**src/rtl/register_bank.sv**
```systemverilog
// General-purpose/address register bank: 2**SelW registers of NBits, a shared
// function select applied to every register enabled by regsel, sticky wrap flags.
module register_bank #(
  parameter int NBits = 16,
  parameter int SelW  = 2
) (
  input  logic                  clk,
  input  logic                  rst_n,
  input  logic [2:0]            funsel,
  input  logic [(1<<SelW)-1:0]  regsel,
  input  logic [NBits-1:0]      i,
  input  logic                  wrap_clr,
  input  logic [SelW-1:0]       osel_a,
  input  logic [SelW-1:0]       osel_b,
  output logic [NBits-1:0]      oa,
  output logic [NBits-1:0]      ob,
  output logic                  zero_a,
  output logic [(1<<SelW)-1:0]  wrap
);

  localparam int NRegs = 1 << SelW;
  localparam int Half  = NBits / 2;

  typedef enum logic [2:0] {
    FN_CLR  = 3'b000,
    FN_LOAD = 3'b001,
    FN_DEC  = 3'b010,
    FN_INC  = 3'b011,
    FN_LDLO = 3'b100,
    FN_LDHI = 3'b101,
    FN_SHL  = 3'b110,
    FN_SHR  = 3'b111
  } fun_e;

  logic [NBits-1:0] r_regs [NRegs];
  logic [NRegs-1:0] r_wrap;

  logic [NBits-1:0] w_next [NRegs];
  logic [NRegs-1:0] w_wrap_ev;
  logic [NRegs-1:0] w_full_wr;
  logic [NRegs-1:0] w_wrap_next;
  fun_e             w_fun;

  assign w_fun = fun_e'(funsel);

  // Each enabled register computes only from its own current value.
  always_comb begin
    for (int k = 0; k < NRegs; k++) begin
      w_next[k]    = r_regs[k];
      w_wrap_ev[k] = 1'b0;
      w_full_wr[k] = 1'b0;
      if (regsel[k]) begin
        unique case (w_fun)
          FN_CLR: begin
            w_next[k]    = '0;
            w_full_wr[k] = 1'b1;
          end
          FN_LOAD: begin
            w_next[k]    = i;
            w_full_wr[k] = 1'b1;
          end
          FN_DEC: begin
            w_next[k]    = r_regs[k] - NBits'(1);
            w_wrap_ev[k] = (r_regs[k] == '0);
          end
          FN_INC: begin
            w_next[k]    = r_regs[k] + NBits'(1);
            w_wrap_ev[k] = (r_regs[k] == '1);
          end
          FN_LDLO: w_next[k] = {r_regs[k][NBits-1:Half], i[Half-1:0]};
          FN_LDHI: w_next[k] = {i[Half-1:0], r_regs[k][Half-1:0]};
          FN_SHL:  w_next[k] = {r_regs[k][NBits-2:0], 1'b0};
          FN_SHR:  w_next[k] = {1'b0, r_regs[k][NBits-1:1]};
          default: w_next[k] = r_regs[k];
        endcase
      end
    end
  end

  // A wrap event outranks every clearing source in the same cycle.
  always_comb begin
    for (int k = 0; k < NRegs; k++) begin
      if (w_wrap_ev[k])
        w_wrap_next[k] = 1'b1;
      else if (w_full_wr[k] || wrap_clr)
        w_wrap_next[k] = 1'b0;
      else
        w_wrap_next[k] = r_wrap[k];
    end
  end

  always_ff @(posedge clk or negedge rst_n) begin
    if (!rst_n) begin
      for (int k = 0; k < NRegs; k++) r_regs[k] <= '0;
      r_wrap <= '0;
    end else begin
      for (int k = 0; k < NRegs; k++) r_regs[k] <= w_next[k];
      r_wrap <= w_wrap_next;
    end
  end

  // Read ports show stored values only; a write becomes visible after its edge.
  assign oa     = r_regs[osel_a];
  assign ob     = r_regs[osel_b];
  assign zero_a = (oa == '0);
  assign wrap   = r_wrap;

endmodule

```
**config.mk**
```make
export PLATFORM = asap7
export DESIGN_NAME = register_bank
export DESIGN_NICKNAME = d
export VERILOG_FILES = /design/src/rtl/register_bank.sv
export SDC_FILE = /design/constraint.sdc
export NUM_CORES = 1
export LEC_CHECK = 0
export BUFFER_PORTS_ARGS = -buffer_cell BUFx3_ASAP7_75t_R
export CAP_MARGIN = 0
export CORE_MARGIN = 1
export CORE_UTILIZATION = 30
export CORNER = TC
export DETAILED_ROUTE_END_ITERATION = 16
export GPL_ROUTABILITY_DRIVEN = 0
export GPL_TIMING_DRIVEN = 0
export PLACE_DENSITY = 0.46
export SLEW_MARGIN = 20
export SYNTH_ARGS = -nofsm -noshare
export SYNTH_HDL_FRONTEND = slang
export SYNTH_SLANG_ARGS = --single-unit
```
**constraint.sdc**
```tcl
# times in ps, capacitances in fF
create_clock -name clk -period 610 [get_ports clk]
set_input_delay 61 -clock clk [delete_from_list [all_inputs] [get_ports clk]]
set_output_delay 61 -clock clk [all_outputs]
set_load 1 [all_outputs]
```
==> impl_metrics.json, run 1 <==
{
  "synth_cell_types": 43,
  "syn_area_um2": 141,
  "grtUsageTotal_pct": 13.1,
  "cts-hold-fix-buffers": 0,
  "dominantRegCellSynth": "DFFASRHQNx1",
  "drc_errors": 0,
  "port_buffers": 59,
  "leakagePower_nw": 116,
  "cellPowerDensity_nw_per_um2": 5150,
  "die_area_um2": 560,
  "arrival_ps": 549,
  "yosys.area.top_type": "DFFASRHQNx1",
  "drt_pass1_iterations": 4,
  "cp.required_ps": 647,
  "r2r_cells": 10,
  "cap_violations": 0,
  "critPathMaxFanout": 13,
  "layout.cells.non_filler": 1510,
  "nets": 1382,
  "vdd_drop_max_uv": 1340,
  "synth_top_area_share_pct": 18.3,
  "relSlewSlack_pct": 60.1,
  "num_rows": 79,
  "synthAdderAreaFrac_pct": 0.580,
  "grt_pass1_wl_um": 8450,
  "synth-compound-area-share_pct": 39.4,
  "end_kind": "register",
  "area_growth_pct": 11.3,
  "async_flop_share_pct": 100,
  "rsz0062_at_grt": "false",
  "run_status": "complete, no violations",
  "fin_skew_ps": 3.93,
  "tns_ps": 0,
  "die-width_um": 23.7,
  "die_y_um": 23.7,
  "tritoncts": "built",
  "fmax_ghz": 1.96,
  "ys_seq_area_share_pct": 18.3,
  "post-cts-setup-buffer-count": 0,
  "clock_latency_ps": 60,
  "hpwl_um": 4550,
  "tightest_slew_ps": 128,
  "diodes": 0,
  "ys_top_cells_by_count": "139 x AO21x1, 116 x BUFx2, 92 x NAND2x1",
  "hp-class": "input port to asynchronous set/reset pin",
  "synthXorXnorAreaFrac_pct": 6.38,
  "antenna_left": 0,
  "drt_iter0_markers": 408,
  "synth_comb_area_leader": "compound AO/OA/AOI/OAI gates",
  "synth_simple_gate_area_share_pct": 25.7,
  "post-route-period-util_pct": 83.8,
  "synth_area_per_cell_um2": 0.116,
  "vias": 14500,
  "hold_viol": 0,
  "grt_pass1_vias": 11600,
  "synth.area.top_cells": "DFFASRHQNx1 18%, AO21x1 8.6%, XNOR2x2 6.3%",
  "wl_per_cell_um": 4.17,
  "start_kind": "input port",
  "cts.repair.resized": 0,
  "cts.sink_count": 68,
  "clockBufferDepth": 2,
  "htreeDepth": 3,
  "fin_crit_ps": 511,
  "setup_viol": 0,
  "ys_warn_count": 1,
  "fill_cells": 2397,
  "synth_most_common_cell": "AO21x1",
  "pin_count": 67,
  "routed_wl_um": 6300,
  "criticalPathCategory": "input port to register",
  "drt-vias-per-instance": 9.62,
  "synth_cells": 1208,
  "maxSlewViolCount": 0,
  "drive_gt1_share_pct": 36.8,
  "clk_pin_slew_ps": 17,
  "grt_max_degree": 69,
  "core_area_um2": 461,
  "ys_ff_latch": 68,
  "cts-buffers-inserted": 9,
  "start_util_pct": 30.5,
  "hold_slack_ps": 11.2,
  "grt_overflow": 0,
  "cts-root-buf": "BUFx8",
  "dp_cells": 1492
}
## cells in the final DEF (no fill, tap or decap), types with 16 or more instances in the layout
cell	Yosys	routed
AO21x1	139	139
BUFx2	116	119
NAND2x1	92	92
OA21x2	79	79
OA211x2	74	74
BUFx3	14	73
INVx1	68	68
DFFASRHQNx1	68	68
TIEHIx1	1	68
OR3x1	57	57
XNOR2x2	55	55
NOR2x1	47	47
OR4x1	41	41
AND4x1	37	37
AND3x1	36	36
OAI21x1	35	35
AOI21x1	31	31
AND2x2	30	30
AO32x1	24	24
AOI22x1	23	23
OAI22x1	19	19
OA22x2	16	16
## registers in the layout, summed over array words and instances (netlist names)
register	count
wrap	4
r_regs	64
## through the flow
step / area, µm² / setup WS [ps] / power [W] / utilization [%]
after global placement: 153 / 46.4 / 0.000664 / 33.3
after floorplan: 144 / 118 / 0.000558 / -
after CTS: 156 / 118 / 0.000797 / 33.8
after detailed placement: 153 / 47.0 / 0.000664 / 33.3
after global routing: 157 / 101 / 0.000828 / 34.0
final: 157 / 98.5 / 0.000807 / 34.0
## final cells by class
type	count	area, µm²	area share (%)
Tap cell	158	4.61	2.94
Tie cell	68	2.97	1.90
Multi-Input combinational cell	934	101	64.8
Clock buffer	15	2.48	1.58
Inverter	71	3.15	2.01
Buffer	134	10.3	6.55
Sequential cell	68	25.8	16.5
Timing Repair Buffer	62	5.88	3.75
## report_power, final
part | leakage, nW | switching (W) | internal [W] | total (W)
combinational | 100 | 0.000287 | 0.000215 | 0.000503
sequential | 11.8 | 0.0000274 | 0.000144 | 0.000171
clock | 3.38 | 0.0000547 | 0.0000777 | 0.000132
total | 116 | 0.000369 | 0.000437 | 0.000807
## path summary, 6_finish.rpt
| check | startpoint | endpoint | slack [ps] |
|---|---|---|---|
| max | funsel[1] | r_regs[46]$_DFFE_PN0P_ | 99 |
| min | rst_n | r_regs[8]$_DFFE_PN0P_ | 11 |
| min in group clk | regsel[3] | wrap[3]$_DFFE_PN0P_ | 30 |
| min reg2reg | wrap[0]$_DFFE_PN0P_ | wrap[0]$_DFFE_PN0P_ | 72 |
| max in group asynchronous | rst_n | r_regs[48]$_DFFE_PN0P_ | 500 |
| max reg2reg | r_regs[32]$_DFFE_PN0P_ | r_regs[46]$_DFFE_PN0P_ | 178 |
## kinds of logic after synthesis
group / after synthesis
DFF: 68
and+or+nand+nor: 387
buffers and inverters: 205
AOI/OAI and AO/OA: 487
xor gates and xnor gates: 56
adders and majority gates: 4
other: 1
## metal layers
metal	vias to the layer above	wire length [µm]	track usage [%]
M1	4695	-	-
M2	8322	2430	31.8
M3	1404	2810	24.3
M4	104	944	5.99
M5	2	112	2.23
M6	0	2	0
M7	-	0	0
## worst max-delay path: stages
cell and delay, ps:
BUFx6f 17, AND2x4 29, AND2x4 27, INVx2 13, BUFx6f 27, BUFx2 58, FAx1 69, OR4x1 53
OR5x1 50, AO22x1 38, OR4x1 41, OA21x2 21, AO21x1 23, AOI22x1 15
Power figures use the tool's default switching activity.
==> run 2, diff against run 1 <==
- PLACE_DENSITY: 0.46 -> 0.48
- clock period: 610 -> 430 ps (I/O delays scaled with it)
==> impl_metrics.json, run 2 (synthesized netlist as in run 1, its figures left out) <==
{
  "area_growth_pct": 12.0,
  "largest_reg_flops": 64,
  "criticalPathCategory": "input port to register",
  "drive_gt1_share_pct": 37.5,
  "wl_per_cell_um": 4.07,
  "core_area_um2": 461,
  "seq_area_um2": 25.8,
  "clk_pin_slew_ps": 16,
  "hp-class": "input port to register",
  "postLayoutCoreUtil_pct": 34.2,
  "fill_cells": 2341,
  "grt_max_degree": 69,
  "drt_pass1_iterations": 5,
  "drc_errors": 0,
  "top_register": "r_regs",
  "r2r_slack_ps": 9,
  "grt_pass1_wl_um": 8350,
  "cellPowerDensity_nw_per_um2": 7240,
  "final_common_cell": "AO21x1",
  "arrival_ps": 460,
  "pin_count": 67,
  "drt-vias-per-instance": 9.50,
  "setup_viol": 0,
  "total_power_w": 0.00114,
  "tritoncts": "built",
  "htreeDepth": 3,
  "drt_iter0_markers": 423,
  "hold_viol": 0,
  "fmax_ghz": 2.36,
  "relSlewSlack_pct": 60.4,
  "clock_latency_ps": 59,
  "cts-root-buf": "BUFx8",
  "cts-buffers-inserted": 9,
  "critPathMaxFanout": 13,
  "start_kind": "input port",
  "port_buffers": 59,
  "grtUsageTotal_pct": 12.9,
  "layout_common_cells": "139 x AO21x1, 111 x BUFx2, 92 x NAND2x1, 88 x BUFx3, 79 x OA21x2",
  "tightest_slew_ps": 127,
  "grt_overflow": 0,
  "r2r_cells": 10,
  "vdd_drop_max_uv": 1790,
  "die_area_um2": 560,
  "nets": 1390,
  "num_rows": 79,
  "cp.required_ps": 467,
  "run_status": "complete, no violations",
  "grt_pass1_vias": 11800,
  "cap_violations": 0,
  "die-width_um": 23.7,
  "cts.sink_count": 68,
  "post-route-period-util_pct": 98.5,
  "antenna_left": 0,
  "die_y_um": 23.7,
  "r2r-end": "r_regs[8]$_DFFE_PN0P_",
  "fin_skew_ps": 3.15,
  "rsz0062_at_grt": "false",
  "hold_path_depth": 2,
  "end_kind": "register",
  "r2r_start": "r_regs[1]$_DFFE_PN0P_",
  "maxSlewViolCount": 0,
  "clockBufferDepth": 2,
  "hp-start": "regsel[3]",
  "holdPathEnd": "wrap[3]$_DFFE_PN0P_",
  "routed_wl_um": 6180,
  "fin_crit_ps": 423,
  "fin_ws_ps": 6.53,
  "hpwl_um": 4480,
  "leakagePower_nw": 117,
  "vias": 14400,
  "diodes": 0,
  "start_util_pct": 30.5,
  "multiInputGateArea_um2": 102,
  "pre_cts_ws_ps": -51.3
}
run 2: timing repair:
action | CTS | global route
hold buffers | 0 | 2
pin swaps | 0 | 0
setup buffers | 1 | 6
resized for setup | 4 | 7
endpoints found under the setup margin | 1 | 1
endpoints found under the hold margin | 0 | 8
run 2: layout make-up:
class                   count  share of cell area [%]
flip-flops and latches     68                    16.4
multi-input cells         934                    64.4
clock inverters             1                  0.0462
well taps                 158                    2.92
plain buffers             134                    6.78
repair buffers             70                    4.16
clock buffers              14                    1.42
inverters                  71                    2.03
tie cells                  68                    1.89
run 2: layer usage:
layer  wire [µm]  GRT usage [%]  part of all wire [%]
M6             2              0                 0.032
M3          2760           23.9                    45
M7             0              0                     0
M4           961           6.02                    16
M5           183           3.00                   3.0
M2          2270           30.4                    37
run 2: worst max path at each step:
stage                                      start                     end  slack (ps)  depth (start not counted)
after floorplan                        funsel[1]  r_regs[46]$_DFFE_PN0P_          -6                         14
after global placement                 funsel[0]  r_regs[46]$_DFFE_PN0P_         -54                         14
after detailed placement               funsel[0]  r_regs[46]$_DFFE_PN0P_         -51                         14
after CTS                 r_regs[18]$_DFFE_PN0P_                  zero_a         0.5                          8
after global routing       r_regs[1]$_DFFE_PN0P_   r_regs[8]$_DFFE_PN0P_         0.6                         10
final                                  funsel[0]  r_regs[40]$_DFFE_PN0P_           7                         14
run 2: report_power, final:
part | switching (W) | leakage, nW | total, W | internal [W]
clock | 0.0000779 | 3.08 | 0.000177 | 0.0000995
combinational | 0.000410 | 102 | 0.000724 | 0.000313
sequential | 0.0000367 | 11.8 | 0.000241 | 0.000204
total | 0.000525 | 117 | 0.00114 | 0.000617
run 2: metrics by stage:
stage	hold WS [ps]	instance area [µm²]	cells	setup TNS (ps)
after floorplan	21.8	144	1275	-9.70
after global placement	72.3	154	1492	-324
after detailed placement	72.8	154	1492	-322
after CTS	12.6	156	1508	0
after global routing	11.3	158	1518	0
final	14.7	158	1518	0
run 2: critical path, cell delays in order:
cell,delay (ps)
BUFx3,16
AND2x4,27
AND2x4,28
INVx3,11
BUFx6f,26
BUFx12f,27
FAx1,45
OR4x1,52
OR3x1,36
AO21x1,26
OR4x1,41
AO21x1,23
OA211x2,36
OAI22x1,14
==> run 3, diff against run 2 <==
- ABC_AREA: default -> 1
==> impl_metrics.json, run 3 <==
{
  "diodes": 0,
  "start_kind": "register",
  "ys_seq_area_share_pct": 16.7,
  "synth_cell_types": 37,
  "ys_ff_latch": 68,
  "htreeDepth": 3,
  "fin_crit_ps": 401,
  "cts-root-buf": "BUFx8",
  "async_flop_share_pct": 100,
  "synth_cells": 1385,
  "start_util_pct": 30.5,
  "grt_pass1_wl_um": 8320,
  "synth_top_area_share_pct": 16.7,
  "tightest_slew_ps": 109,
  "drt_pass1_iterations": 4,
  "multiInputGateArea_um2": 114,
  "vdd_drop_max_uv": 1540,
  "area_growth_pct": 10.6,
  "clock_power_share_pct": 14.2,
  "drt_iter0_markers": 247,
  "port_buffers": 63,
  "synth_area_per_cell_um2": 0.112,
  "cellPowerDensity_nw_per_um2": 6730,
  "pin_count": 67,
  "grtUsageTotal_pct": 11.8,
  "core_area_um2": 507,
  "seq_power_share_pct": 22.2,
  "seq_area_um2": 25.8,
  "clockBufferDepth": 2,
  "ys_warn_count": 1,
  "hp-class": "input port to register",
  "wl_per_cell_um": 3.56,
  "sw_frac_of_total_pct": 51.6,
  "antenna_left": 0,
  "synth.area.top_cells": "DFFASRHQNx1 17%, NAND2x1 10%, NOR2x1 8.8%",
  "hold_slack_ps": 8.43,
  "setup_viol": 0,
  "pwr-share-comb_pct": 63.6,
  "fin_skew_ps": 3.45,
  "die-width_um": 24.7,
  "rsz0062_at_grt": "false",
  "drt-vias-per-instance": 8.36,
  "top_register": "r_regs",
  "critPathMaxFanout": 6,
  "run_status": "complete, no violations",
  "criticalPathCategory": "register to output port",
  "vias": 14200,
  "hold_viol": 0,
  "grt_overflow": 0,
  "cts-buffers-inserted": 9,
  "nets": 1567,
  "cp.required_ps": 387,
  "arrival_ps": 358,
  "layout_common_cells": "178 x INVx1, 178 x NAND2x1, 155 x NOR2x1, 114 x AOI21x1, 111 x AO21x1",
  "dominantRegCellSynth": "DFFASRHQNx1",
  "leakagePower_nw": 117,
  "clock_latency_ps": 58,
  "num_rows": 83,
  "die_y_um": 24.7,
  "post-route-period-util_pct": 93.2,
  "cts.sink_count": 68,
  "tritoncts": "built",
  "grt_max_degree": 69,
  "clk_pin_slew_ps": 17,
  "routed_wl_um": 6050,
  "die_area_um2": 610,
  "drive_gt1_share_pct": 24.4,
  "fill_cells": 2689,
  "end_kind": "output port",
  "power.switching_w": 0.000592,
  "syn_area_um2": 155,
  "ys_top_cells_by_count": "178 x INVx1, 178 x NAND2x1, 155 x NOR2x1",
  "maxSlewViolCount": 0,
  "total_power_w": 0.00115,
  "grt_pass1_vias": 12100,
  "hpwl_um": 4620,
  "fmax_ghz": 2.50,
  "largest_reg_flops": 64,
  "cap_violations": 0,
  "internal_power_w": 0.000556,
  "yosys.area.top_type": "DFFASRHQNx1",
  "relSlewSlack_pct": 66.0,
  "drc_errors": 0
}
## run 3: timing repair
action | 4_1_cts | 5_1_grt
setup buffers | 0 | 2
hold buffers | 0 | 3
endpoints found under the setup margin | 0 | 2
resized for setup | 0 | 0
hold endpoints to repair | 0 | 11
## run 3: path summary, 6_finish.rpt
kind / from / endpoint / slack, ps / cells after the start
worst max-delay path: r_regs[11]$_DFFE_PN0P_ / zero_a / 29 / 8
worst min-delay path: regsel[3] / wrap[3]$_DFFE_PN0P_ / 8 / 3
worst max register to register: r_regs[26]$_DFFE_PN0P_ / r_regs[31]$_DFFE_PN0P_ / 61 / 11
worst min register to register: wrap[3]$_DFFE_PN0P_ / wrap[3]$_DFFE_PN0P_ / 57 / 1
max in group asynchronous: rst_n / wrap[1]$_DFFE_PN0P_ / 331 / 5
min in group asynchronous: rst_n / r_regs[38]$_DFFE_PN0P_ / 11 / 3
## run 3: power by group through the flow
| stage | Combinational [W] | Sequential, W | Clock (W) |
|---|---|---|---|
| floorplan | 0.000598 | 0.000239 | 0 |
| global placement | 0.000719 | 0.000258 | 0 |
| detailed placement | 0.000720 | 0.000257 | 0 |
| CTS | 0.000722 | 0.000254 | 0.000165 |
| global route | 0.000760 | 0.000257 | 0.000173 |
| finish | 0.000730 | 0.000255 | 0.000164 |
## run 3: cell type report
type                            instances  area share, %
Multi-Input combinational cell       1056           67.0
Buffer                                 81           3.72
Tie cell                               68           1.74
Clock inverter                          2         0.0939
Timing Repair Buffer                   70           3.83
Inverter                              179           4.59
Sequential cell                        68           15.1
Tap cell                              166           2.83
Clock buffer                           11           1.07
## run 3: per-layer routing
layer	vias up	track usage [%]	wire, µm
M1	4934	-	-
M2	8052	26.7	2230
M3	1068	23.4	2880
M4	164	3.74	686
M5	0	3.53	257
M6	0	0	0
M7	-	0	0
## run 3: worst max-delay path, stage by stage, from the launching register on
cell and delay, ps:
DFFASRHQNx1 84, INVx1 48, NAND2x1 19, OA211x2 30, NOR2x1 19, OR4x1 41, NOR2x1 17, AND2x2 22
BUFx3 17
## run 3: logic make-up (layout without fill, tap and decap cells)
family | Yosys count | after routing | synth area share [%]
other | 1 | 68 | 0.0283
adder cells (fa/ha/maj) | 4 | 4 | 0.528
XOR/XNOR | 76 | 76 | 7.89
AO/OA/AOI/OAI | 483 | 483 | 35.2
buffers and inverters | 260 | 343 | 9.19
flip-flops | 68 | 68 | 16.7
AND/OR/NAND/NOR | 493 | 493 | 30.5
## run 3: metrics by stage
stage / instance area [µm²] / setup slack [ps] / util [%] / TNS [ps] / instances
floorplan: 157 / 32.6 / - / 0 / 1452
global placement: 168 / -53.1 / 33.1 / -888 / 1681
detailed placement: 168 / -53.8 / 33.1 / -892 / 1681
CTS: 170 / 13.7 / 33.5 / 0 / 1694
global route: 171 / 20.5 / 33.7 / 0 / 1701
finish: 171 / 29.2 / 33.7 / 0 / 1701
